File: src/rtl/mips_pkg.sv
// Shared constants and pipeline payload types for the MIPS front end.
package mips_pkg;

    localparam int unsigned XLEN = 32;

    localparam logic [XLEN-1:0] PC_RESET  = 32'h0000_3000;
    localparam logic [XLEN-1:0] NOP_INSTR = 32'h0000_0000;
    localparam logic [XLEN-1:0] PC_STEP   = 32'd4;
    localparam logic [XLEN-1:0] LINK_OFS  = 32'd8;

    // F/D payload
    typedef struct packed {
        logic [XLEN-1:0] ir;
        logic [XLEN-1:0] pc;
        logic [XLEN-1:0] pc8;
    } fd_t;

    // D/E payload; all-zero is a nop bubble
    typedef struct packed {
        logic [XLEN-1:0] ir;
        logic [XLEN-1:0] pc8;
        logic [XLEN-1:0] rs_val;
        logic [XLEN-1:0] rt_val;
        logic [XLEN-1:0] ext;
    } de_t;

endpackage

File: src/rtl/pipe_front_regs_if.sv
// Front-end pipeline register bus.
//   slave  : the register block (takes stall/redirect/D values, drives PC and pipeline regs)
//   master : the surrounding core (hazard unit, IM, D-stage datapath)
interface pipe_front_regs_if
    import mips_pkg::*;
#(
    parameter int unsigned CNT_W = 16
) ();

    logic                delay;
    logic                npc_sel_d;
    logic [XLEN-1:0]     npc_d;
    logic [XLEN-1:0]     instr_f;
    logic [XLEN-1:0]     pc_f;
    logic [XLEN-1:0]     ir_d;
    logic [XLEN-1:0]     pc_d;
    logic [XLEN-1:0]     pc8_d;
    logic [XLEN-1:0]     rs_val_d;
    logic [XLEN-1:0]     rt_val_d;
    logic [XLEN-1:0]     ext_d;
    logic [XLEN-1:0]     ir_e;
    logic [XLEN-1:0]     pc8_e;
    logic [XLEN-1:0]     rs_val_e;
    logic [XLEN-1:0]     rt_val_e;
    logic [XLEN-1:0]     ext_e;
    logic [CNT_W-1:0]    stall_cnt;

    modport slave (
        input  delay, npc_sel_d, npc_d, instr_f, rs_val_d, rt_val_d, ext_d,
        output pc_f, ir_d, pc_d, pc8_d, ir_e, pc8_e, rs_val_e, rt_val_e, ext_e, stall_cnt
    );

    modport master (
        output delay, npc_sel_d, npc_d, instr_f, rs_val_d, rt_val_d, ext_d,
        input  pc_f, ir_d, pc_d, pc8_d, ir_e, pc8_e, rs_val_e, rt_val_e, ext_e, stall_cnt
    );

endinterface

File: src/rtl/pipe_reg.sv
// Generic pipeline register: synchronous clear (priority) then load-enable.
//   clk   : clock
//   i_en  : load i_d when 1, hold when 0
//   i_clr : synchronous zero, overrides i_en
//   i_d   : next value
//   o_q   : registered value
module pipe_reg #(
    parameter int unsigned W = 32
) (
    input  logic         clk,
    input  logic         i_en,
    input  logic         i_clr,
    input  logic [W-1:0] i_d,
    output logic [W-1:0] o_q
);

    logic [W-1:0] r_q;

    always_ff @(posedge clk) begin
        if (i_clr) begin
            r_q <= '0;
        end else if (i_en) begin
            r_q <= i_d;
        end
    end

    assign o_q = r_q;

endmodule

File: src/rtl/pipe_front_regs.sv
// PC register, F/D and D/E pipeline registers and stall-cycle counter.
//   clk, reset : clock and synchronous active-high reset
//   bus        : stall/redirect/D-stage inputs, PC and pipeline register outputs
module pipe_front_regs #(
    parameter logic [31:0] PC_RESET = mips_pkg::PC_RESET,
    parameter int unsigned CNT_W    = 16
) (
    input  logic              clk,
    input  logic              reset,
    pipe_front_regs_if.slave  bus
);
    import mips_pkg::*;

    logic [XLEN-1:0]  r_pc;
    logic [CNT_W-1:0] r_stall_cnt;
    fd_t              w_fd_d;
    fd_t              w_fd_q;
    de_t              w_de_d;
    de_t              w_de_q;

    // PC: stall holds, redirect only when not stalled, else sequential
    always_ff @(posedge clk) begin
        if (reset) begin
            r_pc <= PC_RESET;
        end else if (!bus.delay) begin
            if (bus.npc_sel_d) begin
                r_pc <= bus.npc_d;
            end else begin
                r_pc <= r_pc + PC_STEP;
            end
        end
    end

    // Saturating count of stalled cycles
    always_ff @(posedge clk) begin
        if (reset) begin
            r_stall_cnt <= '0;
        end else if (bus.delay && (r_stall_cnt != {CNT_W{1'b1}})) begin
            r_stall_cnt <= r_stall_cnt + CNT_W'(1);
        end
    end

    // F/D: no flush on redirect, the fetched instruction is the delay slot
    always_comb begin
        w_fd_d     = '0;
        w_fd_d.ir  = bus.instr_f;
        w_fd_d.pc  = r_pc;
        w_fd_d.pc8 = r_pc + LINK_OFS;
    end

    pipe_reg #(.W($bits(fd_t))) u_fd (
        .clk   (clk),
        .i_en  (!bus.delay),
        .i_clr (reset),
        .i_d   (w_fd_d),
        .o_q   (w_fd_q)
    );

    // D/E: a stall loads the all-zero bubble
    always_comb begin
        w_de_d        = '0;
        w_de_d.ir     = w_fd_q.ir;
        w_de_d.pc8    = w_fd_q.pc8;
        w_de_d.rs_val = bus.rs_val_d;
        w_de_d.rt_val = bus.rt_val_d;
        w_de_d.ext    = bus.ext_d;
    end

    pipe_reg #(.W($bits(de_t))) u_de (
        .clk   (clk),
        .i_en  (1'b1),
        .i_clr (reset | bus.delay),
        .i_d   (w_de_d),
        .o_q   (w_de_q)
    );

    assign bus.pc_f      = r_pc;
    assign bus.ir_d      = w_fd_q.ir;
    assign bus.pc_d      = w_fd_q.pc;
    assign bus.pc8_d     = w_fd_q.pc8;
    assign bus.ir_e      = w_de_q.ir;
    assign bus.pc8_e     = w_de_q.pc8;
    assign bus.rs_val_e  = w_de_q.rs_val;
    assign bus.rt_val_e  = w_de_q.rt_val;
    assign bus.ext_e     = w_de_q.ext;
    assign bus.stall_cnt = r_stall_cnt;

endmodule

File: src/flat_wrapper.sv
// flat-port wrapper written by rule: the top's interface ports become plain ports
module pipe_front_regs_flat import mips_pkg::*;
#(
    parameter logic [31:0] PC_RESET = mips_pkg::PC_RESET,
    parameter int unsigned CNT_W    = 16
)
  (clk, reset, bus_delay, bus_npc_sel_d, bus_npc_d, bus_instr_f, bus_rs_val_d, bus_rt_val_d, bus_ext_d, bus_pc_f, bus_ir_d, bus_pc_d, bus_pc8_d, bus_ir_e, bus_pc8_e, bus_rs_val_e, bus_rt_val_e, bus_ext_e, bus_stall_cnt);
  pipe_front_regs_if #(.CNT_W(CNT_W)) bus_i ();
  input  logic clk;
  input  logic reset;
  input wire logic [$bits(bus_i.delay)-1:0] bus_delay;
  input wire logic [$bits(bus_i.npc_sel_d)-1:0] bus_npc_sel_d;
  input wire logic [$bits(bus_i.npc_d)-1:0] bus_npc_d;
  input wire logic [$bits(bus_i.instr_f)-1:0] bus_instr_f;
  input wire logic [$bits(bus_i.rs_val_d)-1:0] bus_rs_val_d;
  input wire logic [$bits(bus_i.rt_val_d)-1:0] bus_rt_val_d;
  input wire logic [$bits(bus_i.ext_d)-1:0] bus_ext_d;
  output wire logic [$bits(bus_i.pc_f)-1:0] bus_pc_f;
  output wire logic [$bits(bus_i.ir_d)-1:0] bus_ir_d;
  output wire logic [$bits(bus_i.pc_d)-1:0] bus_pc_d;
  output wire logic [$bits(bus_i.pc8_d)-1:0] bus_pc8_d;
  output wire logic [$bits(bus_i.ir_e)-1:0] bus_ir_e;
  output wire logic [$bits(bus_i.pc8_e)-1:0] bus_pc8_e;
  output wire logic [$bits(bus_i.rs_val_e)-1:0] bus_rs_val_e;
  output wire logic [$bits(bus_i.rt_val_e)-1:0] bus_rt_val_e;
  output wire logic [$bits(bus_i.ext_e)-1:0] bus_ext_e;
  output wire logic [$bits(bus_i.stall_cnt)-1:0] bus_stall_cnt;
  assign bus_i.delay = bus_delay;
  assign bus_i.npc_sel_d = bus_npc_sel_d;
  assign bus_i.npc_d = bus_npc_d;
  assign bus_i.instr_f = bus_instr_f;
  assign bus_i.rs_val_d = bus_rs_val_d;
  assign bus_i.rt_val_d = bus_rt_val_d;
  assign bus_i.ext_d = bus_ext_d;
  assign bus_pc_f = bus_i.pc_f;
  assign bus_ir_d = bus_i.ir_d;
  assign bus_pc_d = bus_i.pc_d;
  assign bus_pc8_d = bus_i.pc8_d;
  assign bus_ir_e = bus_i.ir_e;
  assign bus_pc8_e = bus_i.pc8_e;
  assign bus_rs_val_e = bus_i.rs_val_e;
  assign bus_rt_val_e = bus_i.rt_val_e;
  assign bus_ext_e = bus_i.ext_e;
  assign bus_stall_cnt = bus_i.stall_cnt;
  pipe_front_regs #(.PC_RESET(PC_RESET), .CNT_W(CNT_W)) u_core (.clk(clk), .reset(reset), .bus(bus_i));
endmodule
File: config.mk
export PLATFORM = asap7
export DESIGN_NAME = pipe_front_regs_flat
export DESIGN_NICKNAME = d
export VERILOG_FILES = /design/src/rtl/mips_pkg.sv /design/src/rtl/pipe_front_regs_if.sv /design/src/rtl/pipe_reg.sv /design/src/rtl/pipe_front_regs.sv /design/src/flat_wrapper.sv
export SDC_FILE = /design/constraint.sdc
export NUM_CORES = 1
export LEC_CHECK = 0
export ABC_AREA = 1
export BUFFER_PORTS_ARGS = -buffer_cell BUFx4_ASAP7_75t_R
export CAP_MARGIN = 0
export CORE_UTILIZATION = 56
export CORNER = BC
export CTS_CLUSTER_DIAMETER = 5
export DETAILED_ROUTE_END_ITERATION = 12
export GPL_TIMING_DRIVEN = 0
export PLACE_DENSITY = 0.87
export SLEW_MARGIN = 30
export SYNTH_ARGS = -nofsm -noshare
export SYNTH_HDL_FRONTEND = slang
export SYNTH_SLANG_ARGS = --single-unit
File: constraint.sdc
# times in ps, capacitances in fF
create_clock -name clk -period 575 [get_ports clk]
set_input_delay 0 -clock clk [delete_from_list [all_inputs] [get_ports clk]]
set_output_delay 0 -clock clk [all_outputs]
set_load 1 [all_outputs]
# [Yosys cells after proc, flatten, opt, wreduce, memory -nomap -nowiden]
# Index checks and enable logic that the tools add are counted.
[word_totals] register_bits=304 in_bits=164 output_inout_bits=304 word_cells=11
[op_classes] n_addsub=3 eq_ne=1 mux=1 n_bitwise=1 n_reduce_logical=1
[ops] cell="$add 32x3->32 const B" n=1
[ops] cell="$add 32x4->32 const B" n=1
[ops] cell="$mux 32" n=1
[ops] cell="$add 16x1->16 const B" n=1
[ops] cell="$ne 16x16->1 const B" n=1
[ops] cell="$logic_and 1x1->1" n=1
[ops] cell="$or 1x1->1" n=1

# [Depth between registers and ports, before layout]
# Gate-level depths: netlist of the first run.
[logic_depth] word_depth=2 mapped_depth=10 ltp_nobuf=9

# [Cells and area by module]
# From an unflattened synthesis of the first run, not the netlist that was laid out.
[hier_totals] cells_unflattened=1920 hier_area_um2=232.697
[by_module_without_submodules] module="pipe_reg at u_core.u_de" n_inst=1 cells_each=854 area_per_inst_um2=105.399 seq_area_each_um2=46.656
[by_module_without_submodules] module="pipe_reg at u_core.u_fd" n_inst=1 cells_each=513 area_per_inst_um2=66.499 seq_area_each_um2=27.994
[by_module_without_submodules] module="pipe_front_regs" n_inst=1 cells_each=553 area_per_inst_um2=60.799 seq_area_each_um2=13.997

# [Worst setup path after synthesis of the first run]
# No wires, ideal clock.
[synth_path] path_kind="reg-to-reg" start="register u_core.r_pc[3], in the netlist u_core.bus.pc_f[3]" end="register u_core.u_fd.r_q[28], in the netlist u_core.u_fd.o_q[28]" setup_ps=15.0 arrival_ps=180.9 required_ps=560.0 slack_ps=379.1 stages_incl_launch_ff=8 period_less_slack_ps=195.9 cell_sequence="DFFHQNx1 -> NOR2x1 -> NAND2x2 -> NOR2x1 -> AND2x2 -> NAND2x1 -> OA21x2 -> AND2x2"
[synth_between] elab_chain_len=1
[synth_lines] item="start, declared" line_no="pipe_front_regs.sv:14" text="logic [XLEN-1:0] r_pc;"
[synth_lines] item="start signal, assigned" line_no="pipe_front_regs.sv:27" text="r_pc <= bus.npc_d;"
[synth_lines] item="start signal, assigned" line_no="pipe_front_regs.sv:29" text="r_pc <= r_pc + PC_STEP;"
[synth_lines] item="$add 32x4->32" line_no="pipe_front_regs.sv:48" text="w_fd_d.pc8 = r_pc + LINK_OFS;"
[synth_lines] item="end signal, assigned" line_no="pipe_reg.sv:23" text="r_q <= i_d;"
[synth_lines] item="end, declared" line_no="pipe_reg.sv:17" text="logic [W-1:0] r_q;"
# Every way passes these cells.
# A chain may end at the register's enable or synchronous reset.

# [Final worst setup path of the first run]
[layout_path] start="register u_core.r_pc[3], in the netlist u_core.bus.pc_f[3]" end="register u_core.r_pc[18], in the netlist u_core.bus.pc_f[18]"
[layout_between] elab_chain_len=2
[layout_lines] item="$add 32x3->32" line_no="pipe_front_regs.sv:29"
[layout_lines] item="$mux 32" line_no="pipe_front_regs.sv:26" text="if (bus.npc_sel_d) begin"
# Every way passes these cells.

==> impl_metrics.py, run 1 <==
metrics = {
    "timing": {
        "setup_viol": 0,
        "fin_crit_ps": 263,
        "worst_pin_slew_ps": 81.6,
        "rsz0062_at_grt": "false",
        "setup_slack_ps": 312,
        "skew_ps": 8.04,
        "finalCritPeriodShare_pct": 45.8,
        "slew_headroom_pct": 74.5,
        "tns_ps": 0,
        "slew_viol_final": 0,
        "timing.fmax_mhz": 3800,
        "finalHoldViolations": 0,
    },
    "die": {
        "die_h_um": 19.9,
        "die_w_um": 19.9,
        "start_util_pct": 56.4,
        "fp.coreArea_um2": 319,
        "io_pins": 468,
        "placementRows": 66,
        "design.die.area_um2": 397,
    },
    "worst_setup_path": {
        "worstRegToRegCells": 10,
        "r2r-end": "u_core.bus.pc_f[18]",
        "startpoint_type": "flip-flop",
        "rrSetupSlack_ps": 312,
        "worstPathRequired_ps": 637,
        "worstPathArrival_ps": 326,
        "worstPathMaxFanout": 7,
        "r2r_start": "u_core.bus.pc_f[3]",
        "critical_path_class": "flip-flop to flip-flop",
        "cp-end-kind": "flip-flop",
    },
    "power_and_ir_drop": {
        "p_seq_share_pct": 42.0,
        "switching_share_pct": 27.0,
        "p_int_mw": 1.48,
        "switching_power_uw": 549,
        "p_leak_nw": 190,
        "p_per_area_nw_per_um2": 6770,
        "ir_drop_uv": 2670,
        "total_power_mw": 2.03,
        "share_comb_of_total_power_pct": 20.7,
        "clockPowerShare_pct": 37.2,
    },
    "detailed_routing": {
        "wl_um": 9330,
        "first_iter_violations": 552,
        "ant_nets": 0,
        "wire_per_inst_um": 3.22,
        "vias": 21300,
        "post-route-drc-count": 0,
        "vias_per_cell": 7.36,
        "drtPass1Iterations": 5,
    },
    "clocking": {
        "cts_setup_buffers": 0,
        "cts_tree": "built",
        "cts_hold_buf": 419,
        "cts_root_buffer": "BUFx4",
        "clk_pin_slew_ps": 13,
        "cts_buffers": 38,
        "clk_latency_ps": 76,
        "postCtsResizedCells": 0,
        "cts_max_level": 2,
        "cts.sinks": 301,
        "clockBufferDepth": 3,
    },
    "placed_design": {
        "port_buffers": 465,
        "gp_congestion": 0.619,
        "hpwl_um": 4030,
        "dp_slack_ps": 357,
        "postPlaceCellArea_um2": 231,
    },
    "hold_path": {
        "holdCritStartpoint": "bus_rs_val_d[6]",
        "whs_path_depth": 7,
        "hold_end": "u_core.u_de.o_q[70]",
        "hold_class": "primary input to flip-flop",
    },
    "logic_synthesis": {
        "yosysTopAreaCell": "DFFHQNx1",
        "synthCells": 1426,
        "synthArstFlopShare_pct": 0,
        "ys_ff_latch": 301,
        "syn_nets": 1590,
        "ys_seq_area_share_pct": 48.8,
        "synth.area.top_cells": "DFFHQNx1, AND2x2, INVx1, NAND2x1, NOR2x1",
        "synth_cell_types": 33,
        "avgSynthCellArea_um2": 0.126,
        "syn_area_um2": 180,
        "synthDominantCellAreaShare_pct": 48.8,
        "yosys_most_used_dff": "DFFHQNx1",
        "ys_warn_count": 1,
    },
    "global_route": {
        "gr-usage-all-layers_pct": 19.9,
        "grt_pass1_wl_um": 9490,
        "grt_max_degree": 13,
        "grt_pass1_vias": 15900,
        "overflow": 0,
    },
    "final_layout": {
        "final_common_cell": "BUFx2",
        "final.fill_count": 584,
        "fin_area_um2": 300,
        "final_nets": 2905,
        "final_cell_mix": "BUFx2, BUFx4, INVx1",
        "drive_gt1_share_pct": 61.9,
        "diodes": 0,
        "syn_to_final_growth_pct": 66.9,
    },
    "outcome": {
        "status": "complete, no violations",
    },
    "flow_run": {
        "max-cap-violations": 0,
    },
}
[routing by layer]
layer,vias up,global-route usage (%),routed length (um)
M3,3131,43.9,4500
M6,6,0,12
M7,-,0,23
M4,776,8.31,1620
M1,6868,-,-
M5,18,7.39,956
M2,10500,37.1,2220
[logic make-up after synthesis]
family	count (synthesis)	share of synthesized area, %
simple gates	422	21.5
compound gates	250	16.1
xor+xnor	9	0.803
flops	301	48.8
buf+inv	444	12.8
[synthesized netlist by cell type, types with 9 or more instances]
cell type,number
DFFHQNx1,301
OAI21x1,60
AO21x1,33
XOR2x2,9
AND3x1,14
NAND2x1,114
INVx1,333
NOR2x1,86
BUFx2,93
OA211x2,27
INVx2,9
AO22x1,42
OA21x2,32
AND2x2,171
AOI21x1,38
[worst max-delay path, cell delays in order, from the launching register on]
cell and delay [ps]:
DFFHQNx1 56, NOR2x1 24, NAND2x1 30, NOR2x2 30
NAND2x2 24, INVx2 13, NAND2x1 13, AOI21x1 12
OAI21x1 12, BUFx2 15, BUFx2 13
[registers in the layout, indices dropped and copies added, names as in the netlist]
signal	cells
u_core.u_fd.o_q	93
u_core.u_de.o_q	160
u_core.bus.stall_cnt	16
u_core.bus.pc_f	32
[how the worst max path moves through the flow]
stage | start | end | slack, ps | cells past startpoint
after CTS | u_core.bus.pc_f[3] | u_core.bus.pc_f[27] | 350 | 8
final | u_core.bus.pc_f[3] | u_core.bus.pc_f[18] | 312 | 10
after global routing | u_core.bus.pc_f[3] | u_core.bus.pc_f[18] | 316 | 10
after floorplan | u_core.bus.pc_f[3] | u_core.u_fd.o_q[28] | 379 | 7
after global placement | u_core.bus.pc_f[3] | u_core.u_fd.o_q[28] | 359 | 7
after detailed placement | u_core.bus.pc_f[3] | u_core.u_fd.o_q[28] | 357 | 7
[through the flow]
step	hold slack [ps]	utilization, %	cells
4_1_cts	-53.3	85.2	2507
3_3_place_gp	19.5	72.5	2023
3_5_place_dp	19.6	72.5	2023
6_report	2.52	94.2	2898
2_1_floorplan	2.15	-	1426
5_1_grt	-0.136	94.2	2898
[area by class of cell]
class                           count  area, um2  share of cell area [%]
Buffer                            102       7.89                    2.63
Clock buffer                       57       9.08                    3.03
Clock inverter                      8      0.802                   0.267
Inverter                          342       15.1                    5.03
Multi-Input combinational cell    681       69.0                    23.0
Sequential cell                   301       87.8                    29.3
Tap cell                          132       3.85                    1.28
Timing Repair Buffer             1275        107                    35.5
[power groups by stage]
stage	sequential (mW)	clock (mW)	combinational, mW
after floorplan	0.869	0	0.140
after global placement	0.871	0	0.263
after detailed placement	0.871	0	0.266
after CTS	0.849	0.713	0.327
after global routing	0.853	0.758	0.424
final	0.853	0.756	0.420
(Power assumes the default switching activity.)
==> run 2, diff against run 1 <==
--- a/config.mk
+++ b/config.mk
@@ -8,12 +8,12 @@
 export ABC_AREA = 1
 export BUFFER_PORTS_ARGS = -buffer_cell BUFx4_ASAP7_75t_R
 export CAP_MARGIN = 0
-export CORE_UTILIZATION = 56
+export CORE_UTILIZATION = 47
 export CORNER = BC
 export CTS_CLUSTER_DIAMETER = 5
 export DETAILED_ROUTE_END_ITERATION = 12
 export GPL_TIMING_DRIVEN = 0
-export PLACE_DENSITY = 0.87
+export PLACE_DENSITY = 0.78
 export SLEW_MARGIN = 30
 export SYNTH_ARGS = -nofsm -noshare
 export SYNTH_HDL_FRONTEND = slang
==> constraint.sdc (replaced) <==
# times in ps, capacitances in fF
create_clock -name clk -period 220 [get_ports clk]
set_input_delay 0 -clock clk [delete_from_list [all_inputs] [get_ports clk]]
set_output_delay 0 -clock clk [all_outputs]
set_load 1 [all_outputs]
==> run 2 against run 1 <==
Against the previous run:
- the run now ends with setup timing unresolved
- via count shrank 7.5%
- total power grew to 2.7 times the previous value
- critical path depth shrank 2
- combinational power grew to 2.6 times the previous value
- clock-buffer cell count grew 5
- first-iteration DRC count shrank 56%
- flip-flop and latch count is the same
==> impl_metrics.py, run 2 (same netlist as run 1, synthesis figures left out) <==
metrics = {
    "timing": {
        "finalCritPeriodShare_pct": 101,
        "setup_slack_ps": -1.22,
        "setup_viol": 1,
        "slew_headroom_pct": 82.6,
        "timing.fmax_mhz": 4520,
        "tns_ps": -1.22,
        "fin_crit_ps": 221,
        "worst_pin_slew_ps": 55.7,
        "whs_ps": 2.70,
        "slew_viol_final": 0,
        "skew_ps": 5.52,
        "finalHoldViolations": 0,
    },
    "worst_setup_path": {
        "critPathTopFamily": "simple AND/OR/NAND/NOR gates",
        "worstPathRequired_ps": 289,
        "crit_path_cell_trace": "NOR2x1 -> NAND2x1 -> NOR2x1 -> NAND2x2 -> XOR2x2 -> NOR2x1 -> OAI21x1 -> BUFx2",
        "critPathBufInv": 1,
        "cpMostUsedCell": "NOR2x1",
        "worstRegToRegCells": 8,
        "critical_path_class": "flip-flop to flip-flop",
        "worstPathMaxFanout": 6,
        "cp-end-kind": "flip-flop",
        "max_stage_delay_ps": 52,
        "worstPathArrival_ps": 291,
        "startpoint_type": "flip-flop",
        "timing.critical_path.depth": 8,
        "worst_path_max_delay_cell": "DFFHQNx2",
    },
    "final_layout": {
        "utilization_pct": 81.8,
        "syn_to_final_growth_pct": 72.4,
        "final_cells": 3028,
        "diodes": 0,
        "final_nets": 3017,
        "largest_reg_flops": 160,
        "final_common_cell": "BUFx2",
        "final_cell_mix": "BUFx2, BUFx4, INVx1",
        "drive_gt1_share_pct": 63.5,
    },
    "hold_path": {
        "whs_path_depth": 7,
        "hold_class": "primary input to flip-flop",
    },
    "power_and_ir_drop": {
        "total_power_mw": 5.40,
        "ir_drop_uv": 7200,
        "p_leak_nw": 196,
        "p_per_area_nw_per_um2": 17400,
    },
    "die": {
        "io_pins": 468,
        "fp.coreArea_um2": 379,
        "placementRows": 72,
        "design.die.area_um2": 465,
        "start_util_pct": 47.4,
        "die_w_um": 21.6,
        "die_h_um": 21.6,
    },
    "outcome": {
        "status": "finished, violations left",
        "violations": "setup timing",
    },
    "placed_design": {
        "gp_congestion": 0.594,
        "hpwl_um": 4060,
        "port_buffers": 465,
        "placedCellCount": 2035,
    },
    "detailed_routing": {
        "vias": 19700,
        "wire_per_inst_um": 2.65,
        "drtPass1Iterations": 4,
        "wl_um": 8010,
        "first_iter_violations": 242,
        "post-route-drc-count": 0,
        "m3_length_um": 4020,
        "m4WireLength_um": 1200,
        "vias_per_cell": 6.51,
        "ant_nets": 0,
        "m2_length_um": 2220,
    },
    "clocking": {
        "cts_buffers": 42,
        "cts_max_level": 2,
        "clk_latency_ps": 76,
        "cts.sinks": 301,
        "clockBufferDepth": 3,
        "cts_tree": "built",
        "clk_pin_slew_ps": 17,
        "cts_root_buffer": "BUFx4",
    },
    "global_route": {
        "gr-usage-all-layers_pct": 15.2,
        "grt_pass1_wl_um": 8680,
        "grt_pass1_vias": 15100,
        "overflow": 0,
        "grt_max_degree": 12,
    },
    "flow_run": {
        "max-cap-violations": 0,
    },
}
run 2: changes by cell type in the layout (fill, tap and decap cells not counted), sizes merged:
cell | before | now
INV | 350 | 353
CKINVDC | 0 | 2
BUF | 1434 | 1547
run 2: through the flow:
stage          worst slack (ps)  instance area (um2)
2_1_floorplan              24.1                  180
3_3_place_gp               4.40                  231
3_5_place_dp               4.35                  231
4_1_cts                    5.10                  274
5_1_grt                   -1.64                  310
6_report                  -1.22                  310
run 2: where the power goes:
group          switching [mW]  internal [mW]  total, mW
registers              0.0548           2.17       2.22
logic                   0.444          0.663       1.11
clock network           0.903           1.16       2.06
total                    1.40           3.99       5.40
run 2: worst paths after layout:
path	slack [ps]	to	from
worst max register to register	-1	u_core.bus.pc_f[15]	u_core.bus.pc_f[3]
worst max-delay path	-1	u_core.bus.pc_f[15]	u_core.bus.pc_f[3]
worst min-delay path	3	u_core.u_fd.o_q[76]	bus_instr_f[12]
worst min register to register	39	u_core.u_de.o_q[108]	u_core.u_fd.o_q[12]
run 2: cell type report:
| class | instances | area [um2] |
|---|---|---|
| well taps | 144 | 4.20 |
| flip-flops and latches | 301 | 87.8 |
| multi-input cells | 681 | 69.1 |
| fillers | 1251 | 69.0 |
| repair buffers | 1383 | 115 |
| plain buffers | 102 | 7.89 |
| inverters | 342 | 15.1 |
| clock inverters | 13 | 1.62 |
| clock buffers | 62 | 9.77 |
run 2: per-layer routing:
layer  track usage, %  vias to the layer above  share of wire, %
M4               5.83                      486                15
M7                  0                        -                 0
M5               4.69                        2               7.0
M3               32.6                     2038                50
M1                  -                     7098                 -
M2               30.9                    10100                28
M6                  0                        0                 0
run 2: worst register-to-register path: stages (launching register included):
cell and delay (ps):
DFFHQNx2 52, NOR2x1 19, NAND2x1 26, NOR2x1 25
NAND2x2 27, XOR2x2 31, NOR2x1 8, OAI21x1 11
BUFx2 15
run 2: repair_timing:
action,4_1_cts,5_1_grt
resized for setup,0,2
hold buffers,425,487
endpoints found under the setup margin,0,3
setup buffers,0,6
endpoints found under the hold margin,219,221
==> run 3, diff against run 2 <==
--- a/config.mk
+++ b/config.mk
@@ -8,13 +8,15 @@
 export ABC_AREA = 1
 export BUFFER_PORTS_ARGS = -buffer_cell BUFx4_ASAP7_75t_R
 export CAP_MARGIN = 0
-export CORE_UTILIZATION = 47
+export CORE_UTILIZATION = 59
 export CORNER = BC
 export CTS_CLUSTER_DIAMETER = 5
 export DETAILED_ROUTE_END_ITERATION = 12
 export GPL_TIMING_DRIVEN = 0
-export PLACE_DENSITY = 0.78
+export PLACE_DENSITY = 0.88
 export SLEW_MARGIN = 30
 export SYNTH_ARGS = -nofsm -noshare
 export SYNTH_HDL_FRONTEND = slang
+export SYNTH_HIERARCHICAL = 1
+export SYNTH_MINIMUM_KEEP_SIZE = 0
 export SYNTH_SLANG_ARGS = --single-unit
==> constraint.sdc (replaced) <==
# times in ps, capacitances in fF
create_clock -name clk -period 280 [get_ports clk]
set_input_delay 0 -clock clk [delete_from_list [all_inputs] [get_ports clk]]
set_output_delay 0 -clock clk [all_outputs]
set_load 1 [all_outputs]
==> run 3 against run 2 <==
Against the previous run:
- the run now ends clean
- first-iteration DRC count up 64%
- register-to-register slack gained 19 ps
- synthesized cell count increased by 35%
- sequential power down 20%
- critical path type unchanged
- critical endpoint is now u_core/bus.pc_f[20]
- largest cell class unchanged
- largest power group is now clock
==> impl_metrics.py, run 3 <==
metrics = {
    "outcome": {
        "status": "complete, no violations",
    },
    "hold_path": {
        "hold_end": "u_core/u_fd/o_q[18]",
        "hold_class": "primary input to flip-flop",
        "holdCritStartpoint": "reset",
        "whs_path_depth": 7,
    },
    "timing": {
        "rsz0062_at_grt": "false",
        "slew_viol_final": 0,
        "tns_ps": 0,
        "worst_pin_slew_ps": 86.0,
        "skew_ps": 4.70,
        "finalHoldViolations": 0,
        "slew_headroom_pct": 73.1,
        "setup_viol": 0,
        "timing.fmax_mhz": 3820,
        "fin_crit_ps": 262,
        "finalCritPeriodShare_pct": 93.6,
    },
    "detailed_routing": {
        "wl_um": 9520,
        "wire_per_inst_um": 2.79,
        "post-route-drc-count": 0,
        "ant_nets": 0,
        "drtPass1Iterations": 4,
        "vias": 24000,
        "vias_per_cell": 7.03,
        "first_iter_violations": 398,
    },
    "logic_synthesis": {
        "avgSynthCellArea_um2": 0.121,
        "synth_most_common_cell": "NOR2x1",
        "synth_comb_area_leader": "simple AND/OR/NAND/NOR gates",
        "ys_seq_area_share_pct": 38.1,
        "ys_warn_count": 35,
        "synth_xor_area_share_pct": 1.93,
        "synth.area.top_cells": "DFFHQNx1, NOR2x1, OAI21x1, INVx1, NAND2x1",
        "synth_common_cells": "NOR2x1, INVx1, DFFHQNx1",
        "yosys_most_used_dff": "DFFHQNx1",
        "synthAdderAreaFrac_pct": 0,
        "synthArstFlopShare_pct": 0,
        "synth_cell_types": 32,
        "synth-compound-area-share_pct": 19.4,
        "yosysTopAreaCell": "DFFHQNx1",
        "synthCells": 1920,
        "ys_ff_latch": 304,
        "syn_nets": 2084,
        "synthDominantCellAreaShare_pct": 38.1,
        "syn_area_um2": 233,
        "synth_simple_gate_area_share_pct": 28.6,
    },
    "flow_run": {
        "max-cap-violations": 0,
    },
    "clocking": {
        "cts_setup_buffers": 0,
        "cts_buffers": 44,
        "cts.sinks": 304,
        "cts_max_level": 2,
        "clk_pin_slew_ps": 12,
        "cts_tree": "built",
        "clockBufferDepth": 3,
        "postCtsResizedCells": 0,
        "cts_hold_buf": 522,
        "clk_latency_ps": 79,
        "cts_root_buffer": "BUFx4",
    },
    "worst_setup_path": {
        "critical_path_class": "flip-flop to flip-flop",
        "critPathBufInv": 2,
        "worst_path_max_delay_cell": "DFFHQNx1",
        "cp-end-kind": "flip-flop",
        "startpoint_type": "flip-flop",
        "crit_path_cell_trace": "NOR2x2 -> NAND2x2 -> NOR2x2 -> NAND2x1 -> INVx1 -> NAND2x1 -> AND2x2 -> NOR2x1 -> OAI21x1 -> BUFx2",
        "worstPathArrival_ps": 328,
        "r2r-end": "u_core/bus.pc_f[20]",
        "max_stage_delay_ps": 60,
        "worstPathRequired_ps": 346,
        "worstPathMaxFanout": 7,
        "worstRegToRegCells": 10,
        "critPathTopFamily": "simple AND/OR/NAND/NOR gates",
        "rrSetupSlack_ps": 18,
        "r2r_start": "u_core/bus.pc_f[3]",
    },
    "global_route": {
        "grt_max_degree": 12,
        "gr-usage-all-layers_pct": 19.1,
        "overflow": 0,
        "grt_pass1_wl_um": 11400,
        "grt_pass1_vias": 19900,
    },
    "final_layout": {
        "utilization_pct": 91.2,
        "final.fill_count": 1035,
        "final_nets": 3399,
        "fin_area_um2": 356,
        "diodes": 0,
        "syn_to_final_growth_pct": 53.0,
        "regArea_um2": 88.6,
        "drive_gt1_share_pct": 49.0,
        "multiInputGateArea_um2": 116,
        "largest_reg_flops": 160,
        "final_cell_mix": "BUFx2, NOR2x1, BUFx4",
        "final_common_cell": "BUFx2",
    },
    "die": {
        "die_h_um": 21.9,
        "io_pins": 468,
        "start_util_pct": 59.6,
        "placementRows": 73,
        "fp.coreArea_um2": 391,
        "design.die.area_um2": 478,
        "die_w_um": 21.9,
    },
    "power_and_ir_drop": {
        "p_leak_nw": 223,
        "total_power_mw": 4.83,
        "ir_drop_uv": 5370,
        "p_per_area_nw_per_um2": 13600,
    },
    "placed_design": {
        "postPlaceCellArea_um2": 284,
        "hpwl_um": 4550,
        "gp_congestion": 0.590,
        "port_buffers": 465,
    },
}
[run 3: cell count changes in the layout (fill, tap and decap cells not counted), sizes merged, moves of 6 or more]
cell / change
NOR2: +497
NAND2: -35
AND2: -158
AO22: -36
OA21: -9
BUF: -78
OAI21: +227
XOR2: +19
AOI22: +6
OA211: -25
AOI211: -6
[run 3: layout make-up]
class	count	area share, %
buffer	132	3.55
tie	1	0.0123
clock inverter	9	0.192
tap	146	1.20
clock buffer	68	3.48
inverter	344	4.27
sequential	304	24.9
multi-input combinational	1139	32.6
timing repair buffer	1269	29.8
[run 3: per-layer routing]
layer  global-route usage, %  vias to the layer above  wire (um)
M7                     0.129                        -         13
M6                    0.0130                        6         11
M5                      6.19                       12        676
M4                      8.58                      628       1430
M3                      42.2                     2739       4810
M2                      35.5                    12200       2570
M1                         -                     8384          -
[run 3: power breakdown]
part / total [mW] / internal, mW / switching, mW
registers: 1.78 / 1.73 / 0.0467
clock network: 1.92 / 1.18 / 0.745
logic: 1.13 / 0.570 / 0.562
total: 4.83 / 3.48 / 1.35
[run 3: cell families (layout without fill, tap and decap cells)]
logic type             count (synthesis)  after routing
AO/OA/AOI/OAI                        393            393
other                                  1              1
AND/OR/NAND/NOR                      718            718
flip-flops                           304            304
XOR/XNOR                              28             28
buffers and inverters                476           1822
[run 3: through the flow]
stage               hold slack [ps]  std cells  setup WS [ps]
floorplan                      2.53       1920           58.8
global placement               21.3       2531           39.3
detailed placement             21.4       2531           37.5
CTS                           -56.9       3130           34.4
global route                  0.960       3412           14.8
finish                         3.35       3412           18.1
[run 3: worst max-delay path by stage]
stage / endpoint / slack [ps] / cells past startpoint / startpoint
detailed placement: u_core/u_fd/o_q[30] / 38 / 10 / u_core/bus.pc_f[3]
finish: u_core/bus.pc_f[20] / 18 / 10 / u_core/bus.pc_f[3]
global route: u_core/bus.pc_f[20] / 15 / 10 / u_core/bus.pc_f[3]
floorplan: u_core/u_fd/o_q[24] / 59 / 9 / u_core/bus.pc_f[3]
CTS: u_core/bus.pc_f[19] / 34 / 8 / u_core/bus.pc_f[2]
global placement: u_core/bus.pc_f[28] / 39 / 9 / u_core/bus.pc_f[3]
[run 3: worst register-to-register path: stages (launching register included)]
cell and delay [ps]:
DFFHQNx1 60, NOR2x2 25, NAND2x2 24, NOR2x2 18, NAND2x1 27, INVx1 22, NAND2x1 24, AND2x2 19
NOR2x1 10, OAI21x1 10, BUFx2 14
